### src/rtl/rp_sd_arbiter.sv
// -----------------------------------------------------------------------------
// rp_sd_arbiter
//
// Round-robin arbiter between eight RP drives and a single sector engine.
// The arbiter scans the drive request lines, latches the operation and
// starting sector of the first requesting drive it finds, then hands the
// sector engine one sector at a time until the RH11 word count reaches zero,
// a per-sector timeout expires, or the operation turns out to be illegal.
// The served drive gets a one-cycle acknowledge, and scanning resumes at the
// next drive once the served drive drops its request.
//
// Ports
//   clk_i         system clock, the only clock
//   rst_ni        synchronous active-low reset
//   clr_i         massbus INIT, synchronous abort with the same effect as reset
//   rpSDREQ_i     per-drive request levels, held until acknowledged
//   rpSDOP_i      operation of drive sdSCAN_o (001 READ, 010 WRITE, 011 WRCHK)
//   rpSDLSA_i     linear sector address of drive sdSCAN_o
//   rhWCZ_i       RH11 word count zero
//   secDONE_i     sector engine one-cycle completion pulse
//   secREQ_o      sector transfer request level
//   secOP_o       latched operation for the sector engine
//   secLSA_o      current sector address for the sector engine
//   rpSDACK_o     one-hot one-cycle completion pulse to the served drive
//   sdSCAN_o      drive currently scanned or served
//   sdINCSECT_o   one-cycle pulse between sectors of a multi-sector transfer
//   sdREADOP_o    high while serving READ or WRCHK
//   sdTMO_o       sticky timeout flag
// -----------------------------------------------------------------------------
module rp_sd_arbiter #(
    parameter logic [23:0] TIMEOUT = 24'd1000000
) (
    input  logic        clk_i,
    input  logic        rst_ni,
    input  logic        clr_i,
    input  logic [7:0]  rpSDREQ_i,
    input  logic [2:0]  rpSDOP_i,
    input  logic [20:0] rpSDLSA_i,
    input  logic        rhWCZ_i,
    input  logic        secDONE_i,
    output logic        secREQ_o,
    output logic [2:0]  secOP_o,
    output logic [20:0] secLSA_o,
    output logic [7:0]  rpSDACK_o,
    output logic [2:0]  sdSCAN_o,
    output logic        sdINCSECT_o,
    output logic        sdREADOP_o,
    output logic        sdTMO_o
);

    typedef enum logic [2:0] {
        S_IDLE    = 3'd0,
        S_LATCH   = 3'd1,
        S_XFER    = 3'd2,
        S_NEXT    = 3'd3,
        S_ACK     = 3'd4,
        S_RELEASE = 3'd5
    } state_e;

    state_e      state_q;
    logic        secreq_q;
    logic [2:0]  secop_q;
    logic [20:0] seclsa_q;
    logic [7:0]  rpsdack_q;
    logic [2:0]  sdscan_q;
    logic        sdincsect_q;
    logic        sdreadop_q;
    logic        sdtmo_q;
    logic [23:0] tmo_cnt_q;   // XFER cycles already spent on the current sector

    logic        req_sel;
    logic [7:0]  ack_onehot;
    logic        op_legal;
    logic        op_is_read;
    logic        tmo_hit;

    assign req_sel    = rpSDREQ_i[sdscan_q];
    assign ack_onehot = 8'h01 << sdscan_q;
    assign op_legal   = (secop_q == 3'b001) || (secop_q == 3'b010) || (secop_q == 3'b011);
    assign op_is_read = (rpSDOP_i == 3'b001) || (rpSDOP_i == 3'b011);
    // The current XFER cycle is the TIMEOUT-th one for this sector.
    assign tmo_hit    = (tmo_cnt_q + 24'd1) == TIMEOUT;

    // NOTE: every register here is state, so all assignments are non-blocking;
    // blocking assignments would let later branches see half-updated values.
    always_ff @(posedge clk_i) begin
        if (!rst_ni || clr_i) begin
            state_q     <= S_IDLE;
            secreq_q    <= 1'b0;
            secop_q     <= 3'd0;
            seclsa_q    <= 21'd0;
            rpsdack_q   <= 8'd0;
            sdscan_q    <= 3'd0;
            sdincsect_q <= 1'b0;
            sdreadop_q  <= 1'b0;
            sdtmo_q     <= 1'b0;
            tmo_cnt_q   <= 24'd0;
        end else begin
            // Pulse outputs fall back to zero unless a transition raises them.
            rpsdack_q   <= 8'd0;
            sdincsect_q <= 1'b0;

            unique case (state_q)
                S_IDLE: begin
                    if (req_sel) begin
                        // Op and address are captured on entry so secOP and
                        // sdREADOP are already valid while in LATCH.
                        secop_q    <= rpSDOP_i;
                        seclsa_q   <= rpSDLSA_i;
                        sdreadop_q <= op_is_read;
                        state_q    <= S_LATCH;
                    end else begin
                        sdscan_q   <= sdscan_q + 3'd1;
                    end
                end

                S_LATCH: begin
                    if (!op_legal) begin
                        rpsdack_q <= ack_onehot;
                        state_q   <= S_ACK;
                    end else begin
                        secreq_q  <= 1'b1;
                        tmo_cnt_q <= 24'd0;
                        state_q   <= S_XFER;
                    end
                end

                S_XFER: begin
                    // Completion is checked first so it beats a same-cycle timeout.
                    if (secDONE_i) begin
                        secreq_q  <= 1'b0;
                        state_q   <= S_NEXT;
                    end else if (tmo_hit) begin
                        secreq_q  <= 1'b0;
                        sdtmo_q   <= 1'b1;
                        rpsdack_q <= ack_onehot;
                        state_q   <= S_ACK;
                    end else begin
                        tmo_cnt_q <= tmo_cnt_q + 24'd1;
                    end
                end

                S_NEXT: begin
                    if (rhWCZ_i) begin
                        rpsdack_q   <= ack_onehot;
                        state_q     <= S_ACK;
                    end else begin
                        sdincsect_q <= 1'b1;
                        seclsa_q    <= seclsa_q + 21'd1;
                        tmo_cnt_q   <= 24'd0;
                        secreq_q    <= 1'b1;
                        state_q     <= S_XFER;
                    end
                end

                S_ACK: begin
                    state_q <= S_RELEASE;
                end

                S_RELEASE: begin
                    // Step past the served drive so it cannot win twice in a row.
                    if (!req_sel) begin
                        sdscan_q   <= sdscan_q + 3'd1;
                        sdreadop_q <= 1'b0;
                        state_q    <= S_IDLE;
                    end
                end

                default: begin
                    state_q <= S_IDLE;
                end
            endcase
        end
    end

    assign secREQ_o    = secreq_q;
    assign secOP_o     = secop_q;
    assign secLSA_o    = seclsa_q;
    assign rpSDACK_o   = rpsdack_q;
    assign sdSCAN_o    = sdscan_q;
    assign sdINCSECT_o = sdincsect_q;
    assign sdREADOP_o  = sdreadop_q;
    assign sdTMO_o     = sdtmo_q;

endmodule

### config.mk
export PLATFORM = asap7
export DESIGN_NAME = rp_sd_arbiter
export DESIGN_NICKNAME = d
export VERILOG_FILES = /design/src/rtl/rp_sd_arbiter.sv
export SDC_FILE = /design/constraint.sdc
export NUM_CORES = 1
export LEC_CHECK = 0
export BUFFER_PORTS_ARGS = -buffer_cell BUFx3_ASAP7_75t_R
export CAP_MARGIN = 10
export CORE_MARGIN = 1
export CORE_UTILIZATION = 50
export CORNER = WC
export CTS_CLUSTER_SIZE = 40
export DETAILED_ROUTE_END_ITERATION = 7
export PLACE_DENSITY = 0.72
export SLEW_MARGIN = 20
export SYNTH_ARGS = -nofsm -noshare
export SYNTH_HDL_FRONTEND = slang
export SYNTH_SLANG_ARGS = --single-unit
### constraint.sdc
# times in ps, capacitances in fF
create_clock -name clk_i -period 1360 [get_ports clk_i]
set_input_delay 272 -clock clk_i [delete_from_list [all_inputs] [get_ports clk_i]]
set_output_delay 272 -clock clk_i [all_outputs]
set_load 0.5 [all_outputs]
Word-level counts from Yosys, hierarchy flattened
Index checks and enable logic that the tools add are counted.
{ "op_classes": {"add_sub_neg": 3, "n_lt_le_gt_ge": 1, "eq_ne": 18, "shifts": 1, "n_mux": 31, "n_bitwise": 3, "reduce_logical": 19} }
{ "op_table": {"columns": ["operator", "count"], "rows": [
  ["$mux W24", 4],
  ["$pmux W24 S3", 1],
  ["$mux W21", 2],
  ["$pmux W21 S2", 1],
  ["$mux W8", 4],
  ["$add A24 B1 Y24 const B", 1],
  ["$eq A24 B20 Y1 const B", 1],
  ["$pmux W8 S3", 1],
  ["$add A21 B1 Y21 const B", 1],
  ["$mux W3", 6],
  ["$pmux W3 S6", 1],
  ["$eq A3 B2 Y1 const B", 5],
  ["$ne A2 B2 Y1 const B", 6],
  ["$reduce_and A3 Y1", 4],
  ["$eq A3 B1 Y1 const B", 3],
  ["$mux W1", 8],
  ["$shl A1 B3 Y8 const A", 1],
  ["$eq A3 B3 Y1 const B", 2],
  ["$reduce_and A5 Y1", 1],
  ["$logic_or A1 B1 Y1", 4],
  ["$lt A3 B4 Y1 const B", 1],
  ["$reduce_and A2 Y1", 2],
  ["$reduce_and A4 Y1", 1],
  ["$reduce_bool A2 Y1", 2],
  ["other kinds (10)", 13]
]} }
{ "totals": {"ff_bits": 66, "out_inout_bits": 39, "elab_cells": 86} }

Longest topological paths before layout
Gate-level depths: netlist of the first run.
{ "depth": {"ltp_word": 5, "depth_mapped": 11, "depth_no_buf": 7} }

Worst setup path before layout of the first run
Ideal clock, no wire load.
{ "synth_path": {"path_type": "input-to-reg", "start": "in rpSDREQ_i[5]", "end": "reg seclsa_q[14], in the netlist secLSA_o[14]", "setup_time_ps": 27.6, "t_arrival_ps": 620.2, "t_required_ps": 1332.4, "slack_ps": 712.3, "stages": 10, "path_cell_list": "NAND2x1 > OA211x2 > OA21x2 > OR3x1 > BUFx2 > NAND2x1 > BUFx2 > AO21x1 > OA211x2 > BUFx2"} }
{ "synth_via": {"elab_chain_cells": 4} }
{ "synth_lines": {"columns": ["item", "line", "source"], "rows": [
  ["start, declared", "36", "input logic [7:0] rpSDREQ_i,"],
  ["$bmux W1 S3", "77", "assign req_sel = rpSDREQ_i[sdscan_q];"],
  ["$mux W1 (implied by the code)", "77", null],
  ["$ne A2 B2 Y1 (no source line)", null, null],
  ["$reduce_and A3 Y1 (no source line)", null, null],
  ["end signal, assigned", "109", "seclsa_q <= rpSDLSA_i;"],
  ["end signal, assigned", "149", "seclsa_q <= seclsa_q + 21'd1;"],
  ["end, declared", "63", "logic [20:0] seclsa_q;"]
]} }
Every way passes these cells. The select of a mux whose other input is x is not followed.
A chain may end at the register's enable or synchronous reset.

Worst setup path in the final report of the first run
{ "layout_path": {"start": "reg tmo_cnt_q[6]", "end": "reg tmo_cnt_q[13]"} }
{ "layout_via": {"elab_chain_cells": 4} }
{ "layout_lines": {"columns": ["item", "line", "source"], "rows": [
  ["start, declared", "69", "logic [23:0] tmo_cnt_q;"],
  ["start signal, assigned", "139", "tmo_cnt_q <= tmo_cnt_q + 24'd1;"],
  ["$add A24 B1 Y24 (*)", "82, 139", null],
  ["$eq A24 B20 Y1 / $mux W24 (equally long branches)", "82, 133", null],
  ["$ne A2 B2 Y1 (no source line) / $mux W24 (equally long branches)", null, null],
  ["$reduce_and A5 Y1 (no source line) / $pmux W24 S3 (equally long branches)", null, null]
]} }
Mark *: on every way between the ends. The rest lies on a longest branch, timed or not. The select of a mux whose other input is x is not followed.

==> impl_metrics.toml, run 1 <==
[outcome]
status = "complete, no violations"

[global_routing]
grt_max_degree = 44
grt_usage_pct = 9.11
gr-total-overflow = 0
grt_pass1_wl_mm = 2.12
grt_pass1_vias = 4651

[drt]
viasPerCell = 7.47
drt-pass1-iter-count = 2
wl_m4_um = 107
num_vias = 4996
routed_wirelength_mm = 1.31
wl_m2_um = 501
drc = 0
final_antenna_net_count = 0
dr.first_iter.drc_count = 67
m3WireLength_um = 658
post_drt_wl_per_cell_um = 1.96

[cts]
cts_tree = "built"
clkLatencyLatePin_ps = 94
clk_pin_slew_ps = 34
cts-resized-gates = 0
cts_setup_buffers = 0
clockBufferDepth = 2
cts.sinks = 66
root_buffer = "BUFx4"
cts-hold-fix-buffers = 0
cts_buffers = 9
h-tree-depth = 3

[job]
cap_violations = 0

[synthesis]
netlist_area_um2 = 63.2
synth_fp_nets = 573
synth_cell_types = 41
synthFlopType = "DFFHQNx1"
ys_ff_latch = 66
synthCells = 536
async_flop_share_pct = 0
ys_warn_count = 1
syn_area_per_cell_um2 = 0.118
yosysSeqAreaShare_pct = 30.4

[pwr]
power_frac_seq_pct = 46.8
p_total_uw = 103
ir_drop_v = 0.00109
power.leakage_nw = 913
combPwrFrac_pct = 16.7
intPower_uw = 74.8
switching_share_pct = 26.7
power_density_nw_per_um2 = 1450
clkPwrFrac_pct = 36.4
p_switching_uw = 27.5

[placed_design]
gp_congestion = 0.542
dp_cells = 653
hpwl_um = 941
portBuffers = 75

[critical_path]
crit_path_cell_trace = "OR5x1, OR4x1, XNOR2x1, OR5x1, OA31x2, AOI21x1, AO221x1"
cp.arrival_ps = 777
start_kind = "flop"
cp_slowest_cell = "OR5x1"
cp_common_cell = "OR5x1"
cp_max_fo = 23
crit_family = "simple AND/OR/NAND/NOR gates"
path_class = "reg -> reg"
end_kind = "flop"
worst_path_largest_cell_delay_ps = 116
cp_data_required_time_ps = 1433
path_buf_inv = 0

[timing]
grt_setup_unrepaired = "false"
fmax_mhz = 1420
maxSlewViolCount = 0
hold_viol = 0
period_needed_ps = 704
finClkSkew_ps = 6.43
worstMarginPinSlew_ps = 230
final.period_utilization_pct = 51.7
setup-tns-final_ps = 0
setup_viol_count_final = 0
maxSlewHeadroom_pct = 28.1

[cells_and_area]
fin_nets = 619
layout-drive-gt1-share_pct = 32.2
num_antenna_cells = 0
final_cell_mix = "INVx1 (80), BUFx3 (75), DFFHQNx1 (66), AO21x1 (49), NAND2x1 (28)"
area_growth_syn_to_layout_pct = 12.4
final_cells = 669
mostFrequentLayoutCell = "INVx1"

[die]
start_util_pct = 51.1
io_pins = 76
dieArea_um2 = 175
core_um2 = 124
die_h_um = 13.2
die_x_um = 13.2
row_count = 41

[min_path]
hold_class = "reg -> reg"
-- cell families after synthesis --
kind of cell	count (synthesis)	synth area share (%)
XOR/XNOR	4	1.04
AND/OR/NAND/NOR	184	27.6
buffers and inverters	124	11.0
flip-flops	66	30.4
AO/OA/AOI/OAI	158	29.9
-- synthesized netlist by cell type, types with 2 or more instances --
| library cell | number | area [um2] |
|---|---|---|
| AND2x2 | 26 | 2.27 |
| AND3x1 | 26 | 2.27 |
| AND4x1 | 8 | 0.816 |
| AND4x2 | 6 | 0.700 |
| AND5x1 | 5 | 0.583 |
| AO211x2 | 4 | 0.933 |
| AO21x1 | 49 | 4.29 |
| AO221x1 | 3 | 0.437 |
| AO22x1 | 12 | 1.57 |
| AO31x2 | 4 | 0.933 |
| AO32x1 | 12 | 1.40 |
| AOI211x1 | 2 | 0.350 |
| AOI21x1 | 15 | 1.75 |
| AOI221x1 | 3 | 0.612 |
| AOI22x1 | 2 | 0.292 |
| BUFx2 | 38 | 2.77 |
| BUFx3 | 3 | 0.262 |
| BUFx6f | 2 | 0.292 |
| DFFHQNx1 | 66 | 19.2 |
| INVx1 | 80 | 3.50 |
| NAND2x1 | 28 | 2.45 |
| NAND3x1 | 2 | 0.321 |
| NOR2x1 | 21 | 1.84 |
| NOR3x1 | 3 | 0.481 |
| OA211x2 | 14 | 1.63 |
| OA21x2 | 18 | 1.84 |
| OA31x2 | 4 | 0.875 |
| OAI21x1 | 12 | 1.40 |
| OAI22x1 | 2 | 0.292 |
| OR2x2 | 10 | 0.875 |
| OR3x1 | 23 | 2.01 |
| OR4x1 | 14 | 1.43 |
| OR5x1 | 9 | 1.05 |
| XNOR2x2 | 3 | 0.481 |
-- per-stage QoR --
step,hold WS [ps],util [%],setup WS [ps],cell area [um2]
2_1_floorplan,76.3,-,712,63.2
3_3_place_gp,79.2,55.8,635,69.0
3_5_place_dp,80.0,55.8,631,69.0
4_1_cts,80.8,57.4,657,71.0
5_1_grt,84.3,57.4,634,71.0
6_report,81.2,57.4,656,71.0
-- registers in the layout, summed over array words and instances, names as in the netlist --
register,count
sdSCAN_o,3
tmo_cnt_q,24
secOP_o,3
state_q,3
sdINCSECT_o,1
rpSDACK_o,8
secREQ_o,1
sdREADOP_o,1
sdTMO_o,1
secLSA_o,21
-- area by class of cell --
class	instances	area [um2]
fillers	695	52.7
multi-input cells	346	37.0
flip-flops and latches	66	19.2
repair buffers	79	6.85
inverters	80	3.50
well taps	82	2.39
clock buffers	12	1.68
clock inverters	4	0.350
-- per-layer routing --
metal	part of all wire, %	GRT usage, %	vias up
M4	8.2	3.10	55
M1	-	-	1975
M2	38	19.9	2692
M3	50	18.7	274
M5	3.4	2.73	0
M7	0	0	-
M6	0	0	0
-- power by group through the flow --
stage	sequential, mW	clock, mW	combinational (mW)
2_1_floorplan	0.0496	0	0.0138
3_3_place_gp	0.0502	0	0.0171
3_5_place_dp	0.0502	0	0.0172
4_1_cts	0.0484	0.0380	0.0173
5_1_grt	0.0484	0.0394	0.0181
6_report	0.0484	0.0376	0.0172
-- worst paths after layout --
kind | start | to | slack [ps] | depth (start not counted)
min | sdTMO_o | sdTMO_o | 81 | 1
max reg2reg | tmo_cnt_q[6] | tmo_cnt_q[13] | 656 | 7
min reg2reg | sdTMO_o | sdTMO_o | 81 | 1
max | tmo_cnt_q[6] | tmo_cnt_q[13] | 656 | 7
No activity file was read; power rests on OpenSTA's default activity.
==> inputs of run 2 (changes only) <==
--- a/config.mk
+++ b/config.mk
@@ -12,7 +12,7 @@
 export CORNER = WC
 export CTS_CLUSTER_SIZE = 40
 export DETAILED_ROUTE_END_ITERATION = 7
-export PLACE_DENSITY = 0.72
+export PLACE_DENSITY = 0.75
 export SLEW_MARGIN = 20
 export SYNTH_ARGS = -nofsm -noshare
 export SYNTH_HDL_FRONTEND = slang
==> constraint.sdc (replaced) <==
# times in ps, capacitances in fF
create_clock -name clk_i -period 620 [get_ports clk_i]
set_input_delay 124 -clock clk_i [delete_from_list [all_inputs] [get_ports clk_i]]
set_output_delay 124 -clock clk_i [all_outputs]
set_load 0.5 [all_outputs]
==> run 2 against run 1 <==
Compared with the run above:
- clock power grew 130%
- flip-flop and latch count is the same
- cell area grew 4.7%
- clock skew shrank 0.80 ps
- worst hold slack lost 8.8 ps
- largest cell class unchanged
- critical endpoint is now rpSDACK_o[0]
- core utilization grew 2.7 points
==> impl_metrics.toml, run 2 (synthesis results as in run 1) <==
[outcome]
status = "complete, no violations"

[drt]
viasPerCell = 7.28
final_antenna_net_count = 0
num_vias = 5185
post_drt_wl_per_cell_um = 1.90
drt-pass1-iter-count = 3
routed_wirelength_mm = 1.35
drc = 0
dr.first_iter.drc_count = 87

[cells_and_area]
largest_reg_flops = 24
layout-drive-gt1-share_pct = 37.0
mostFrequentLayoutCell = "INVx1"
area_growth_syn_to_layout_pct = 17.6
register_area_um2 = 19.2
multiInputGateArea_um2 = 37.0
final_cell_mix = "INVx1 (80), BUFx3 (77), DFFHQNx1 (66), AO21x1 (49), BUFx2 (45)"
final_util_pct = 60.1
fillers = 664
regMostFlops = "tmo_cnt_q"
fin_nets = 662
num_antenna_cells = 0
stdcell_area_um2 = 74.4

[timing]
hold_ws_ps = 72.4
maxSlewHeadroom_pct = 42.6
final.period_utilization_pct = 97.6
maxSlewViolCount = 0
fmax_mhz = 1650
grt_setup_unrepaired = "false"
finClkSkew_ps = 5.64
worstMarginPinSlew_ps = 184
setup-tns-final_ps = 0
hold_viol = 0
setup_viol_count_final = 0
period_needed_ps = 605

[cts]
root_buffer = "BUFx4"
clkLatencyLatePin_ps = 92
cts_setup_buffers = 0
clk_pin_slew_ps = 33
cts.sinks = 66
cts_buffers = 9
clockBufferDepth = 2
cts_tree = "built"
h-tree-depth = 3

[critical_path]
cp_data_required_time_ps = 691
start_kind = "flop"
cp.arrival_ps = 677
end_kind = "flop"
rr_worst_depth = 8
cp_max_fo = 8
path_class = "reg -> reg"
regToRegSetupSlack_ps = 15

[global_routing]
grt_max_degree = 32
grt_usage_pct = 9.42
grt_pass1_vias = 4831
gr-total-overflow = 0
grt_pass1_wl_mm = 2.22

[placed_design]
portBuffers = 75
placed_area_um2 = 72.2
gp_congestion = 0.574
hpwl_mm = 1.02

[pwr]
ir_drop_v = 0.00268
power_density_nw_per_um2 = 3090
power.leakage_nw = 986
p_total_uw = 229

[job]
cap_violations = 0

[die]
die_h_um = 13.2
dieArea_um2 = 175
core_um2 = 124
io_pins = 76
die_x_um = 13.2
start_util_pct = 51.1
row_count = 41

[min_path]
hold_class = "in -> reg"
whs_path_depth = 3
-- run 2: path summary, 6_finish.rpt --
path / startpoint / to
min reg2reg: sdTMO_o / sdTMO_o
max reg2reg: tmo_cnt_q[5] / rpSDACK_o[0]
max: tmo_cnt_q[5] / rpSDACK_o[0]
min: rhWCZ_i / sdINCSECT_o
-- run 2: layer usage --
metal | vias to the layer above | wire length, um | track usage, %
M1 | 2060 | - | -
M2 | 2775 | 507 | 20.6
M3 | 301 | 670 | 19.2
M4 | 49 | 132 | 3.58
M5 | 0 | 43 | 2.59
M6 | 0 | 0 | 0
M7 | - | 0 | 0
-- run 2: layout make-up --
cell class	instances	share of cell area (%)
timing repair buffer	122	13.6
tap	82	3.22
clock buffer	14	2.63
multi-input combinational	346	49.8
sequential	66	25.9
inverter	80	4.71
clock inverter	2	0.196
-- run 2: critical path: stages (launching register included) --
cell	delay (ps)
DFFHQNx1	87
OR5x1	86
BUFx2	49
OA31x2	47
OR3x1	45
OR5x1	81
OR4x2	75
AOI21x1	51
AND4x2	62
-- run 2: what timing repair did --
action / in CTS / in global routing
endpoints found under the setup margin: 0 / 6
hold buffers: 0 / 0
hold endpoints to repair: 0 / 0
gates resized for setup: 0 / 1
-- run 2: stage by stage --
step	std cells	setup slack, ps
2_1_floorplan	536	-0.712
3_3_place_gp	696	20.7
3_5_place_dp	696	12.7
4_1_cts	712	11.1
5_1_grt	712	2.05
6_report	712	14.8
-- run 2: power by group --
part / internal [mW] / switching [mW]
Sequential: 0.103 / 0.00264
Combinational: 0.0195 / 0.0192
Clock: 0.0481 / 0.0365
==> inputs of run 3 (changes only) <==
--- a/config.mk
+++ b/config.mk
@@ -7,7 +7,7 @@
 export LEC_CHECK = 0
 export BUFFER_PORTS_ARGS = -buffer_cell BUFx3_ASAP7_75t_R
 export CAP_MARGIN = 10
-export CORE_MARGIN = 1
+export CORE_MARGIN = 0.75
 export CORE_UTILIZATION = 50
 export CORNER = WC
 export CTS_CLUSTER_SIZE = 40
==> run 3 against run 2 <==
Compared with the run above:
- global-route usage rose by 0.51 points
- via count rose by 0.33%
- worst hold slack got worse by 1.4 ps
- die area fell by 7.4%
- flip-flop and latch count did not move
- first-iteration DRC count rose by 11%
- combinational power rose by 1%
- highest routed layer unchanged
==> impl_metrics.toml, run 3 (synthesis results as in run 1) <==
[outcome]
status = "complete, no violations"

[min_path]
min_from = "rhWCZ_i"
hold_end = "sdINCSECT_o"
hold_class = "in -> reg"
whs_path_depth = 3

[timing]
setup-tns-final_ps = 0
maxSlewViolCount = 0
grt_setup_unrepaired = "false"
setup_viol_count_final = 0
worstMarginPinSlew_ps = 231
maxSlewHeadroom_pct = 27.7
finClkSkew_ps = 6.37
hold_ws_ps = 71.0
final.period_utilization_pct = 97.9
period_needed_ps = 607
fmax_mhz = 1650
hold_viol = 0

[global_routing]
grtUsagem2_pct = 21.9
busiest_layer = "M2"
grt_pass1_vias = 4843
grt_usage_pct = 9.93
gr-total-overflow = 0
grt_use_m4_pct = 2.75
grt_use_m3_pct = 20.5
grt_max_degree = 32
grt_pass1_wl_mm = 2.13

[cts]
cts_tree = "built"
cts.sinks = 66
cts_setup_buffers = 0
clkLatencyLatePin_ps = 93
clockBufferDepth = 2
cts-resized-gates = 0
h-tree-depth = 3
root_buffer = "BUFx4"
cts-hold-fix-buffers = 0
cts_buffers = 9
clk_pin_slew_ps = 36

[cells_and_area]
fin_nets = 658
mostFrequentLayoutCell = "INVx1"
largest_reg_flops = 24
num_antenna_cells = 0
regMostFlops = "tmo_cnt_q"
final_cell_mix = "INVx1 (80), BUFx3 (78), DFFHQNx1 (66), AO21x1 (49), BUFx2 (37)"
area_growth_syn_to_layout_pct = 18.4
final_cells = 708
stdcell_area_um2 = 74.8
layout-drive-gt1-share_pct = 36.4

[job]
cap_violations = 0

[die]
dieArea_um2 = 162
die_x_um = 12.7
io_pins = 76
core_um2 = 124
start_util_pct = 50.8
row_count = 41
die_h_um = 12.7

[pwr]
combPwrFrac_pct = 15.9
p_switching_uw = 61.2
switching_share_pct = 24.3
power.leakage_nw = 998
intPower_uw = 189
p_total_uw = 251
ir_drop_v = 0.00294
clkPwrFrac_pct = 42.4
power_frac_seq_pct = 41.7
power_density_nw_per_um2 = 3360

[critical_path]
crit_path_cell_trace = "OR5x1, BUFx2, OA31x2, OR3x1, OR5x1, OR4x2, AOI21x1, AND4x2"
cp.arrival_ps = 680
path_class = "reg -> reg"
r2r-start = "tmo_cnt_q[6]"
regToRegSetupSlack_ps = 13
rr_worst_depth = 8
cp_data_required_time_ps = 693
cp_slowest_cell = "OR5x1"
cp_max_fo = 8
crit_family = "simple AND/OR/NAND/NOR gates"
worst_path_largest_cell_delay_ps = 91
start_kind = "flop"
path_buf_inv = 1
rr_endpoint = "rpSDACK_o[5]"
cp_common_cell = "OR5x1"
end_kind = "flop"

[placed_design]
hpwl_um = 984
portBuffers = 75
placed_area_um2 = 72.1
dp_cells = 692
gp_congestion = 0.570

[drt]
final_antenna_net_count = 0
drt-pass1-iter-count = 4
drc = 0
routed_wirelength_mm = 1.33
wl_m4_um = 123
m3WireLength_um = 653
viasPerCell = 7.35
num_vias = 5202
post_drt_wl_per_cell_um = 1.87
wl_m2_um = 507
dr.first_iter.drc_count = 97
==> run 3: cell types whose count changed in the layout (fill, tap and decap cells not counted) <==
| cell | delta |
|---|---|
| BUFx6f | +2 |
| BUFx2 | -8 |
| OR4x1 | +1 |
| INVx5 | +1 |
| BUFx10 | -1 |
| INVx3 | -1 |
| BUFx24 | +2 |
| BUFx3 | +1 |
| OR4x2 | -1 |
==> run 3: cell type report <==
type | count | area, um2
Clock inverter | 2 | 0.175
Fill cell | 666 | 49.5
Tap cell | 82 | 2.39
Timing Repair Buffer | 118 | 9.96
Multi-Input combinational cell | 346 | 37.0
Sequential cell | 66 | 19.2
Inverter | 80 | 3.50
Clock buffer | 14 | 2.55
==> run 3: stage by stage <==
step           setup slack [ps]  utilization [%]
2_1_floorplan            -0.712                -
3_3_place_gp               22.3             58.0
6_report                   13.1             60.2
5_1_grt                   0.128             60.2
3_5_place_dp               16.5             58.0
4_1_cts                    14.2             60.2
==> run 3: power by group through the flow <==
stage	Combinational (mW)	Clock (mW)	Sequential, mW
after global placement	0.0392	0	0.109
final	0.0399	0.107	0.105
after global routing	0.0418	0.111	0.105
after detailed placement	0.0397	0	0.109
after floorplan	0.0295	0	0.109
after CTS	0.0398	0.107	0.105
==> run 3: worst max path at each step <==
stage,startpoint,end,cells after the start
after floorplan,tmo_cnt_q[6],rpSDACK_o[0],9
after global placement,tmo_cnt_q[6],rpSDACK_o[0],8
after detailed placement,tmo_cnt_q[6],rpSDACK_o[5],8
after CTS,tmo_cnt_q[6],rpSDACK_o[5],8
after global routing,tmo_cnt_q[6],rpSDACK_o[4],8
final,tmo_cnt_q[6],rpSDACK_o[5],8
==> run 3: metal layers <==
layer / share of wire [%] / vias up
M5: 3.1 / 0
M2: 38 / 2780
M1: - / 2052
M3: 49 / 310
M7: 0 / -
M4: 9.3 / 60
M6: 0 / 0
==> run 3: worst min-delay path: stages <==
cell,delay (ps)
BUFx3,22
OR2x2,30
NOR2x1,13
